<file path="src/rtl/led_shift_driver_pkg.sv">
// rtl/led_shift_driver_pkg.sv - shared FSM state encoding for the LED shift-out driver
package led_shift_driver_pkg;

    localparam logic [1:0] ST_IDLE  = 2'd0;
    localparam logic [1:0] ST_SHIFT = 2'd1;
    localparam logic [1:0] ST_LATCH = 2'd2;
    localparam logic [1:0] ST_DONE  = 2'd3;

    typedef enum logic [1:0] {
        IDLE  = ST_IDLE,
        SHIFT = ST_SHIFT,
        LATCH = ST_LATCH,
        DONE  = ST_DONE
    } state_t;

endpackage

</file>
<file path="src/rtl/led_shift_driver_sclk_div_tick.sv">
// rtl/led_shift_driver_sclk_div_tick.sv - DIV-cycle enable generator pacing sclk half-periods
module sclk_div_tick
    import led_shift_driver_pkg::*;
#(
    parameter int DIV = 2
) (
    input  logic clk,
    input  logic rst_n,
    input  logic clr,
    input  logic en,
    output logic tick
);

    localparam int CW = $clog2(DIV) + 1;
    localparam logic [CW-1:0] TERM = CW'(DIV - 1);

    logic [CW-1:0] cnt;

    assign tick = en && (cnt == TERM);

    // Reloads on every tick so each state starts a fresh half-period from zero.
    always_ff @(posedge clk) begin
        if (!rst_n) begin
            cnt <= '0;
        end else if (clr || tick) begin
            cnt <= '0;
        end else if (en) begin
            cnt <= cnt + 1'b1;
        end
    end

endmodule

</file>
<file path="src/rtl/led_shift_driver.sv">
// rtl/led_shift_driver.sv - shifts a snapshotted word into a 74HC595-style chain on each sync edge
module led_shift_driver
    import led_shift_driver_pkg::*;
#(
    parameter int WIDTH     = 16,
    parameter int DIV       = 2,
    parameter int MSB_FIRST = 1
) (
    input  logic             clk,
    input  logic             rst_n,
    input  logic             sync_i,
    input  logic [WIDTH-1:0] data_i,
    output logic             busy_o,
    output logic             done_o,
    output logic             sclk_o,
    output logic             sdo_o,
    output logic             latch_o,
    output logic             clr_n_o
);

    localparam int BW = $clog2(WIDTH) + 1;
    localparam logic [BW-1:0] LAST_BIT = BW'(WIDTH - 1);

    state_t           state;
    logic             sync_q;
    logic             trigger;
    logic [WIDTH-1:0] shreg;
    logic [WIDTH-1:0] shreg_adv;
    logic [BW-1:0]    bit_cnt;
    logic             tick;
    logic             div_en;
    logic             div_clr;

    function automatic logic first_bit(input logic [WIDTH-1:0] w);
        return (MSB_FIRST != 0) ? w[WIDTH-1] : w[0];
    endfunction

    assign trigger   = sync_i & ~sync_q;
    assign div_en    = (state == SHIFT) || (state == LATCH);
    assign div_clr   = (state == IDLE) || (state == DONE);
    assign shreg_adv = (MSB_FIRST != 0) ? {shreg[WIDTH-2:0], 1'b0} : {1'b0, shreg[WIDTH-1:1]};

    sclk_div_tick #(
        .DIV (DIV)
    ) u_div (
        .clk   (clk),
        .rst_n (rst_n),
        .clr   (div_clr),
        .en    (div_en),
        .tick  (tick)
    );

    // sync_q resets high so a level already present at reset release is not an edge.
    always_ff @(posedge clk) begin
        if (!rst_n) begin
            state   <= IDLE;
            sync_q  <= 1'b1;
            shreg   <= '0;
            bit_cnt <= '0;
            busy_o  <= 1'b0;
            done_o  <= 1'b0;
            sclk_o  <= 1'b0;
            sdo_o   <= 1'b0;
            latch_o <= 1'b0;
            clr_n_o <= 1'b0;
        end else begin
            sync_q  <= sync_i;
            clr_n_o <= 1'b1;
            done_o  <= 1'b0;
            case (state)
                IDLE: begin
                    if (trigger) begin
                        shreg   <= data_i;
                        bit_cnt <= '0;
                        sdo_o   <= first_bit(data_i);
                        sclk_o  <= 1'b0;
                        busy_o  <= 1'b1;
                        state   <= SHIFT;
                    end
                end
                SHIFT: begin
                    if (tick) begin
                        if (!sclk_o) begin
                            sclk_o <= 1'b1;
                        end else begin
                            // Falling sclk and the next data bit change on the same edge.
                            sclk_o <= 1'b0;
                            if (bit_cnt == LAST_BIT) begin
                                sdo_o   <= 1'b0;
                                latch_o <= 1'b1;
                                state   <= LATCH;
                            end else begin
                                bit_cnt <= bit_cnt + 1'b1;
                                shreg   <= shreg_adv;
                                sdo_o   <= first_bit(shreg_adv);
                            end
                        end
                    end
                end
                LATCH: begin
                    if (tick) begin
                        latch_o <= 1'b0;
                        done_o  <= 1'b1;
                        state   <= DONE;
                    end
                end
                DONE: begin
                    busy_o <= 1'b0;
                    state  <= IDLE;
                end
                default: state <= IDLE;
            endcase
        end
    end

endmodule

</file>
<file path="config.mk">
export PLATFORM = asap7
export DESIGN_NAME = led_shift_driver
export DESIGN_NICKNAME = d
export VERILOG_FILES = /design/src/rtl/led_shift_driver_pkg.sv /design/src/rtl/led_shift_driver_sclk_div_tick.sv /design/src/rtl/led_shift_driver.sv
export SDC_FILE = /design/constraint.sdc
export NUM_CORES = 1
export LEC_CHECK = 0
export ABC_CLOCK_PERIOD_IN_PS = 750
export BUFFER_PORTS_ARGS = -buffer_cell BUFx2_ASAP7_75t_R
export CORE_MARGIN = 0.75
export CORE_UTILIZATION = 60
export CORNER = WC
export CTS_BUF_LIST = BUFx8_ASAP7_75t_R
export DETAILED_ROUTE_END_ITERATION = 16
export PLACE_DENSITY = 0.8
export SKIP_LAST_GASP = 1
export SLEW_MARGIN = 30
export SYNTH_ARGS = -nofsm -noshare
export SYNTH_HDL_FRONTEND = slang
export SYNTH_SLANG_ARGS = --single-unit
</file>
<file path="constraint.sdc">
# times in ps, capacitances in fF
create_clock -name clk -period 750 [get_ports clk]
set_clock_uncertainty 20 [all_clocks]
set_input_delay 37.5 -clock clk [delete_from_list [all_inputs] [get_ports clk]]
set_output_delay 37.5 -clock clk [all_outputs]
set_load 3 [all_outputs]
</file>
==> run_results.csv, run 1 <==
group,metric,value,unit
floorplan,dieHeight,7.83,um
logic_synthesis,ys_top_cells_by_area,"DFFHQNx1 (38%), BUFx6f (8.5%), OA211x2 (8.3%)",
grt,track_usage,0.0827,
timing,fmax,1970,MHz
setup_path,crit_fanout,33,
logic_synthesis,synth_top_cell_by_area,"DFFHQNx1",
route,drt_iter0_drc,36,
timing,rsz0062_at_grt,"no",
final_layout,fin_util,0.637,
logic_synthesis,synth.distinct_cells,23,
power,p_int,0.0674,mW
timing,hold_viol,0,
grt,grt_pass1_wl,621,um
route,ant_nets,0,
hold_path,min_path_cells,3,
logic_synthesis,synthesis.area,24.0,um2
final_layout,layout_common_cells,"DFFHQNx1 (31), BUFx2 (27), NAND2x1 (20), AO21x1 (19), OA211x2 (17)",
final_layout,area_delta_synth_final,4.06,%
timing,finalSetupViolCount,0,
setup_path,r2r_cells,5,
clocking,cts.root.buffer_cell,"BUFx8",
clocking,cts_setup_buffers,0,
clocking,post_cts_resized,0,
timing,worst_hold_slack,12.6,ps
final_layout,regArea,9.04,um2
logic_synthesis,ys_seq_elements,31,
logic_synthesis,yosysSeqAreaShare,0.376,
timing,final_max_slew_viol_count,0,
route,post_drt_wl_per_cell,1.51,um
setup_path,end_kind,"register",
setup_path,crit_slowest_cell,"AO32x2",
timing,slew_headroom,0.337,
place,io_buffers,24,
power,power_density,3460,nW/um2
final_layout,drive_gt1_frac,0.376,
logic_synthesis,avgSynthCellArea,0.130,um2
hold_path,holdCritPathClass,"in -> reg",
final_layout,diodes,0,
route,drc,0,
power,power_frac_clock,0.398,
power,comb_power_share,0.118,
setup_path,reg2reg_slack,243,ps
final_layout,nNetsFinal,213,
outcome,outcome,"complete, no violations",
logic_synthesis,synthCells,185,
route,vias,1505,
setup_path,critPathArrivalTime,532,ps
grt,grt_max_degree,34,
floorplan,io_pins,25,
final_layout,multiInputGateArea,10.8,um2
hold_path,hold_end,"shreg[0]",
floorplan,start_util,0.612,
clocking,h-tree-depth,2,
setup_path,crit_start,"state[1]",
route,drt-pass1-iter-count,2,
setup_path,worst-setup-path-type,"reg -> reg",
timing,min_period,507,ps
final_layout,fillCellCount,217,
timing,fin_crit_sh,0.677,
hold_path,min-delay-start,"data_i[0]",
power,leakagePower,306,nW
floorplan,rows,23,
setup_path,cp_slowest_stage_delay,134,ps
place,dp.final_hpwl,252,um
timing,fin_tns_setup,0,ps
clocking,cts_buffers,5,
setup_path,required,775,ps
floorplan,dieArea,61.3,um2
grt,grt_pass1_vias,1512,
setup_path,path_cells,"INVx3, OR4x2, AO32x2, NAND2x1, OA211x2",
job,maxCapViolCount,0,
clocking,cts_tree,"built",
clocking,clkLatencyLatePin,66,ps
setup_path,rr_endpoint,"shreg[4]",
final_layout,final_common_cell,"DFFHQNx1",
clocking,path_clk_slew,20,ps
logic_synthesis,synth_nets,204,
route,vias_per_cell,6.27,
floorplan,die_x,7.83,um
power,swShare,0.217,
clocking,clock_path_buffers,2,
power,p_seq_frac,0.484,
final_layout,fin_area,25.0,um2
floorplan,core_region_area,39.2,um2
power,switchingPower,0.0187,mW
place,place_area,23.8,um2
setup_path,cp-start-kind,"register",
logic_synthesis,synth_warnings,1,
timing,tightestPinTransition,212,ps
clocking,hold_buffers,2,
place,gp_congestion,0.500,
logic_synthesis,synth_top_area_frac,0.376,
clocking,clock-sinks,31,
route,drt-total-wl,363,um
power,max-vdd-ir-drop,1.31,mV
grt,gr-total-overflow,0,
setup_path,r2r_start,"state[1]",
==> layout make-up <==
class                   instances  area share
clock buffers                   6      0.0420
well taps                      46      0.0536
flip-flops and latches         31       0.362
multi-input cells             112       0.431
repair buffers                 27      0.0787
clock inverters                 1     0.00233
inverters                      17      0.0309
==> flip-flops by register name, summed over array words and instances, names as in the netlist <==
name	flops
latch_o	1
clr_n_o	1
busy_o	1
shreg	15
done_o	1
u_div.cnt	2
sclk_o	1
bit_cnt	5
state	2
sdo_o	1
sync_q	1
==> how the worst max path moves through the flow <==
stage,to,slack [ps],cells past startpoint
final,shreg[4],243,5
after global placement,shreg[1],264,5
after CTS,shreg[4],251,5
after global routing,shreg[9],236,5
after floorplan,shreg[1],282,8
after detailed placement,shreg[4],252,5
==> per-layer routing <==
metal	vias up	GRT usage	wire, um
M7	-	0	0
M6	0	0	0
M5	0	0.0347	20
M4	23	0.0413	28
M3	68	0.166	182
M2	790	0.163	132
M1	624	-	-
==> critical path, delay by kind of cell (launching register included) <==
| kind | cells | cell delay (ps) |
|---|---|---|
| and+or+nand+nor | 2 | 133 |
| DFF | 1 | 119 |
| buffers and inverters | 1 | 24 |
| AOI/OAI and AO/OA | 2 | 180 |
==> cell usage after synthesis <==
cell type / count
DFFHQNx1: 31
NAND2x1: 20
AO21x1: 19
OA211x2: 17
INVx1: 16
BUFx6f: 14
NOR2x1: 14
AND2x2: 10
AND3x1: 7
BUFx2: 5
OA21x2: 4
OAI21x1: 4
AND4x1: 3
BUFx12f: 3
BUFx3: 3
OR2x2: 3
OR3x1: 3
AO32x1: 2
AOI21x1: 2
OR4x2: 2
AO33x2: 1
INVx3: 1
OR4x1: 1
==> cells by family (layout without fill, tap and decap cells) <==
| kind of cell | count (synthesis) | count (layout) | synth area share |
|---|---|---|---|
| AO/OA/AOI/OAI | 49 | 49 | 0.214 |
| buffers and inverters | 42 | 51 | 0.176 |
| flip-flops | 31 | 31 | 0.376 |
| AND/OR/NAND/NOR | 63 | 63 | 0.234 |
==> power groups by stage <==
stage | logic [mW] | registers, mW | clock network [mW]
after global placement | 0.00983 | 0.0430 | 0
final | 0.0102 | 0.0419 | 0.0344
after CTS | 0.0102 | 0.0419 | 0.0349
after global routing | 0.0107 | 0.0419 | 0.0363
after detailed placement | 0.00997 | 0.0431 | 0
after floorplan | 0.0112 | 0.0429 | 0
==> per-stage QoR <==
stage / worst slack (ps) / instances / power, mW
global placement: 264 / 231 / 0.0529
global route: 236 / 240 / 0.0890
floorplan: 282 / 185 / 0.0542
CTS: 251 / 240 / 0.0870
detailed placement: 252 / 231 / 0.0530
finish: 243 / 240 / 0.0864
Note: power is estimated with default switching activity, not from simulation.
==> inputs of run 2 (changes only) <==
--- a/config.mk
+++ b/config.mk
@@ -5,14 +5,14 @@
 export SDC_FILE = /design/constraint.sdc
 export NUM_CORES = 1
 export LEC_CHECK = 0
-export ABC_CLOCK_PERIOD_IN_PS = 750
+export ABC_CLOCK_PERIOD_IN_PS = 520
 export BUFFER_PORTS_ARGS = -buffer_cell BUFx2_ASAP7_75t_R
 export CORE_MARGIN = 0.75
-export CORE_UTILIZATION = 60
+export CORE_UTILIZATION = 59
 export CORNER = WC
 export CTS_BUF_LIST = BUFx8_ASAP7_75t_R
 export DETAILED_ROUTE_END_ITERATION = 16
-export PLACE_DENSITY = 0.8
+export PLACE_DENSITY = 0.79
 export SKIP_LAST_GASP = 1
 export SLEW_MARGIN = 30
 export SYNTH_ARGS = -nofsm -noshare
==> constraint.sdc (replaced) <==
# times in ps, capacitances in fF
create_clock -name clk -period 520 [get_ports clk]
set_clock_uncertainty 20 [all_clocks]
set_input_delay 26 -clock clk [delete_from_list [all_inputs] [get_ports clk]]
set_output_delay 26 -clock clk [all_outputs]
set_load 3 [all_outputs]
==> run_results.csv, run 2 (synthesis gave the netlist of run 1 again) <==
group,metric,value,unit
setup_path,critPathArrivalTime,503,ps
place,dp.final_hpwl,248,um
setup_path,r2r_start,"state[1]",
grt,grt_max_degree,34,
final_layout,top_register,"shreg",
setup_path,rr_endpoint,"shreg[7]",
timing,layout_setup_ws,40.7,ps
hold_path,hold_end,"shreg[0]",
final_layout,largest_reg_flops,15,
grt,track_usage,0.0823,
final_layout,fin_area,25.1,um2
clocking,cts_buffers,5,
clocking,post_cts_resized,0,
final_layout,reg.largest.list,"shreg (15), bit_cnt (5)",
timing,rsz0062_at_grt,"no",
clocking,clock_path_buffers,2,
route,vias_per_cell,6.05,
power,max-vdd-ir-drop,1.71,mV
timing,finalSetupViolCount,0,
clocking,cts_setup_buffers,0,
timing,fin_crit_sh,0.922,
setup_path,end_kind,"register",
place,place_ws,48.8,ps
timing,min_period,479,ps
place,io_buffers,24,
final_layout,final_common_cell,"DFFHQNx1",
setup_path,reg2reg_slack,41,ps
floorplan,rows,23,
hold_path,holdCritPathClass,"in -> reg",
final_layout,layout_common_cells,"DFFHQNx1 (31), BUFx2 (26), NAND2x1 (20), AO21x1 (19), OA211x2 (17)",
floorplan,io_pins,25,
place,place_inst,232,
clocking,cts_tree,"built",
clocking,path_clk_slew,20,ps
final_layout,nNetsFinal,214,
clocking,clock-sinks,31,
floorplan,core_region_area,39.6,um2
clocking,h-tree-depth,2,
floorplan,dieHeight,7.88,um
hold_path,min-delay-start,"data_i[0]",
timing,fin_tns_setup,0,ps
setup_path,crit_start,"state[1]",
outcome,outcome,"complete, no violations",
grt,gr-total-overflow,0,
final_layout,drive_gt1_frac,0.379,
floorplan,dieArea,62.1,um2
final_layout,instances_no_fill,241,
place,place_area,23.9,um2
route,vias,1458,
setup_path,cp-start-kind,"register",
place,gp_congestion,0.539,
final_layout,diodes,0,
final_layout,area_delta_synth_final,4.61,%
timing,slew_headroom,0.606,
clocking,cts.root.buffer_cell,"BUFx8",
route,drt-total-wl,357,um
final_layout,fillCellCount,217,
route,post_drt_wl_per_cell,1.48,um
hold_path,min_path_cells,3,
floorplan,die_x,7.88,um
grt,grt_pass1_vias,1513,
setup_path,cp_slowest_stage_delay,119,ps
floorplan,start_util,0.607,
clocking,clkLatencyLatePin,65,ps
timing,worst_hold_slack,3.48,ps
route,drt-pass1-iter-count,4,
route,ant_nets,0,
setup_path,worst-setup-path-type,"reg -> reg",
power,leakagePower,309,nW
setup_path,path_cells,"INVx3, OR4x2, AO32x2, BUFx5, AO21x1, AOI21x1",
timing,hold_viol,0,
setup_path,required,543,ps
power,power_density,4940,nW/um2
job,maxCapViolCount,0,
route,drt_iter0_drc,37,
final_layout,multiInputGateArea,10.8,um2
clocking,hold_buffers,2,
setup_path,crit_fanout,33,
timing,final_max_slew_viol_count,0,
timing,tightestPinTransition,126,ps
timing,fmax,2090,MHz
setup_path,r2r_cells,6,
setup_path,crit_slowest_cell,"DFFHQNx1",
grt,grt_pass1_wl,632,um
final_layout,regArea,9.04,um2
route,drc,0,
-- run 2: changes by cell type in the layout (fill, tap and decap cells not counted), sizes merged --
cell | previous run | this run
BUF | 33 | 34
-- run 2: report_power, final --
group | leakage [nW] | switching [mW] | internal, mW
Clock | 20.5 | 0.0183 | 0.0309
Combinational | 207 | 0.00677 | 0.00764
Sequential | 81.6 | 0.00151 | 0.0587
Total | 309 | 0.0266 | 0.0973
-- run 2: routing by layer --
metal  track usage  vias to the layer above  wire length (um)
M1               -                      626                 -
M5          0.0377                        0                14
M3           0.161                       61               178
M4          0.0322                       20                25
M6               0                        0                 0
M2           0.173                      751               138
M7               0                        -                 0
-- run 2: worst max-delay path by stage --
stage,endpoint,slack [ps],depth (start not counted)
after floorplan,shreg[1],52,8
after global placement,shreg[11],55,6
after detailed placement,shreg[12],49,6
after CTS,shreg[12],49,6
after global routing,shreg[12],30,6
final,shreg[7],41,6
-- run 2: through the flow --
step	utilization	power, mW
floorplan	-	0.0779
global placement	0.604	0.0762
detailed placement	0.604	0.0764
CTS	0.635	0.125
global route	0.635	0.128
finish	0.635	0.124
-- run 2: critical path, delay by kind of cell, from the launching register on --
family          cells  cell delay, ps
compound gates      3             131
flops               1             119
buf+inv             2              83
simple gates        1              91
-- run 2: final cells by class --
| type | count | share of cell area |
|---|---|---|
| Clock inverter | 1 | 0.00232 |
| Sequential cell | 31 | 0.360 |
| Inverter | 17 | 0.0307 |
| Timing Repair Buffer | 28 | 0.0835 |
| Tap cell | 46 | 0.0534 |
| Multi-Input combinational cell | 112 | 0.429 |
| Clock buffer | 6 | 0.0418 |
==> inputs of run 3 (changes only) <==
--- a/config.mk
+++ b/config.mk
@@ -5,10 +5,11 @@
 export SDC_FILE = /design/constraint.sdc
 export NUM_CORES = 1
 export LEC_CHECK = 0
+export ABC_AREA = 1
 export ABC_CLOCK_PERIOD_IN_PS = 520
 export BUFFER_PORTS_ARGS = -buffer_cell BUFx2_ASAP7_75t_R
 export CORE_MARGIN = 0.75
-export CORE_UTILIZATION = 59
+export CORE_UTILIZATION = 60
 export CORNER = WC
 export CTS_BUF_LIST = BUFx8_ASAP7_75t_R
 export DETAILED_ROUTE_END_ITERATION = 16
==> run_results.csv, run 3 <==
group,metric,value,unit
final_layout,diodes,0,
setup_path,required,547,ps
timing,fmax,2130,MHz
timing,min_period,470,ps
logic_synthesis,synth_simple_gate_area_frac,0.279,
route,ant_nets,0,
route,vias,1782,
route,route.layer.m2.wl,172,um
clocking,path_clk_slew,20,ps
final_layout,reg.largest.list,"shreg (15), bit_cnt (5)",
timing,slew_headroom,0.545,
logic_synthesis,synth_common_cells,"INVx1 (35), DFFHQNx1 (31), NAND2x1 (30)",
clocking,clkLatencyLatePin,66,ps
setup_path,cp_slowest_stage_delay,119,ps
grt,gr-total-overflow,0,
logic_synthesis,synthXorXnorAreaFrac,0,
timing,fin_crit_sh,0.903,
clocking,clock-sinks,31,
timing,layout_setup_ws,50.4,ps
floorplan,dieHeight,8.12,um
clocking,cts_buffers,5,
logic_synthesis,avgSynthCellArea,0.118,um2
logic_synthesis,ys_seq_elements,31,
clocking,hold_buffers,5,
final_layout,final_common_cell,"INVx1",
route,vias_per_cell,5.84,
route,drt-pass1-iter-count,2,
logic_synthesis,synthCells,223,
logic_synthesis,synth_top_cell_by_area,"DFFHQNx1",
logic_synthesis,yosysSeqAreaShare,0.344,
final_layout,area_delta_synth_final,17.9,%
setup_path,end_kind,"register",
clocking,cts.root.buffer_cell,"BUFx8",
floorplan,start_util,0.616,
logic_synthesis,synth_warnings,1,
final_layout,fin_util,0.726,
grt,track_usage,0.0841,
route,drt_iter0_drc,40,
timing,finalSetupViolCount,0,
clocking,post_cts_resized,0,
power,power_density,6540,nW/um2
place,dp.final_hpwl,288,um
logic_synthesis,ys_top_cells_by_area,"DFFHQNx1 (34%), AOI21x1 (12%), NAND2x1 (10%)",
route,wl_m4,25,um
logic_synthesis,synth_top_area_frac,0.344,
timing,fin_tns_setup,0,ps
logic_synthesis,yosysMostFrequentCell,"INVx1",
final_layout,multiInputGateArea,14.9,um2
route,m3_wirelength,185,um
route,post_drt_wl_per_cell,1.32,um
logic_synthesis,synth.distinct_cells,20,
setup_path,cp-start-kind,"register",
final_layout,drive_gt1_frac,0.241,
floorplan,core_region_area,42.7,um2
floorplan,io_pins,25,
job,maxCapViolCount,0,
power,total_power,0.203,mW
logic_synthesis,synth_comb_area_leader,"compound AO/OA/AOI/OAI gates",
logic_synthesis,postSynth.asyncResetShare,0,
outcome,outcome,"complete, no violations",
logic_synthesis,synth_nets,242,
setup_path,path_delay_family,"buffers and inverters",
logic_synthesis,synth_fa_ha_area_frac,0,
setup_path,path_cells,"INVx2, NAND2x2, NOR2x1, OAI21x1, BUFx2, OA211x2",
setup_path,critPathArrivalTime,497,ps
power,max-vdd-ir-drop,1.36,mV
hold_path,holdCritPathClass,"in -> reg",
timing,rsz0062_at_grt,"no",
setup_path,crit_fanout,14,
setup_path,crit_slowest_cell,"DFFHQNx1",
timing,hold_viol,0,
final_layout,layout_common_cells,"INVx1 (35), BUFx2 (34), DFFHQNx1 (31), NAND2x1 (30), AOI21x1 (27)",
place,io_buffers,24,
floorplan,dieArea,65.9,um2
place,place_ws,50.8,ps
clocking,cts_setup_buffers,0,
grt,grt_pass1_vias,1704,
logic_synthesis,synth_compound_area_frac,0.286,
setup_path,path_buf_inv,2,
place,gp_congestion,0.523,
final_layout,nNetsFinal,275,
floorplan,die_x,8.12,um
logic_synthesis,synth_flop_cell,"DFFHQNx1",
final_layout,largest_reg_flops,15,
grt,grt_pass1_wl,705,um
power,leakagePower,363,nW
final_layout,top_register,"shreg",
grt,grt_max_degree,24,
final_layout,fillCellCount,253,
clocking,h-tree-depth,2,
setup_path,worst-setup-path-type,"reg -> reg",
timing,tightestPinTransition,146,ps
route,drt-total-wl,402,um
logic_synthesis,synthesis.area,26.3,um2
route,drc,0,
clocking,cts_tree,"built",
clocking,clock_path_buffers,2,
route,highest_layer,"M5",
final_layout,regArea,9.04,um2
floorplan,rows,24,
timing,final_max_slew_viol_count,0,
-- run 3: cell types whose count changed after synthesis, sizes merged, moves of 4 or more --
cell   delta
INV      +19
AOI21    +25
NOR2     +15
AND3      -4
NAND2    +11
BUF      -15
AND2      -4
OAI21    +17
OA211    -16
NAND3     +4
-- run 3: worst reg2reg max path, delay by kind of cell (launching register included) --
| family | cells | stage delay (ps) |
|---|---|---|
| flops | 1 | 119 |
| buf+inv | 2 | 122 |
| simple gates | 2 | 87 |
| compound gates | 2 | 103 |
-- run 3: cell type report --
type,count,area share
multi-input combinational,146,0.479
sequential,31,0.292
timing repair buffer,36,0.0913
inverter,36,0.0517
tap,48,0.0452
clock buffer,7,0.0395
clock inverter,1,0.00141
-- run 3: cell families (layout without fill, tap and decap cells) --
group | after synthesis | after routing
flip-flops | 31 | 31
buffers and inverters | 46 | 80
AND/OR/NAND/NOR | 77 | 77
AO/OA/AOI/OAI | 69 | 69
-- run 3: path summary, 6_finish.rpt --
path,end,startpoint,cells after the start,slack [ps]
setup / recovery,bit_cnt[4],state[0],6,50
hold / removal,shreg[0],data_i[0],4,2
setup reg to reg,bit_cnt[4],state[0],6,50
hold reg to reg,latch_o,latch_o,1,59
-- run 3: power breakdown --
part	switching (mW)	leakage, nW	internal, mW	total, mW
clock network	0.0196	23.5	0.0358	0.0554
registers	0.00571	80.8	0.0666	0.0724
logic	0.0486	259	0.0260	0.0749
total	0.0738	363	0.128	0.203
-- run 3: through the flow --
step | instance area, um2 | hold WS, ps | instances
2_1_floorplan | 26.3 | -10.0 | 223
3_3_place_gp | 29.0 | 31.1 | 290
3_5_place_dp | 29.0 | 30.5 | 290
4_1_cts | 30.6 | 2.50 | 303
5_1_grt | 31.0 | 2.89 | 305
6_report | 31.0 | 2.47 | 305
-- run 3: metal layers --
metal / GRT usage / up-vias
M7: 0 / -
M6: 0 / 0
M5: 0.0441 / 0
M4: 0.0275 / 26
M3: 0.150 / 70
M2: 0.190 / 919
M1: - / 767
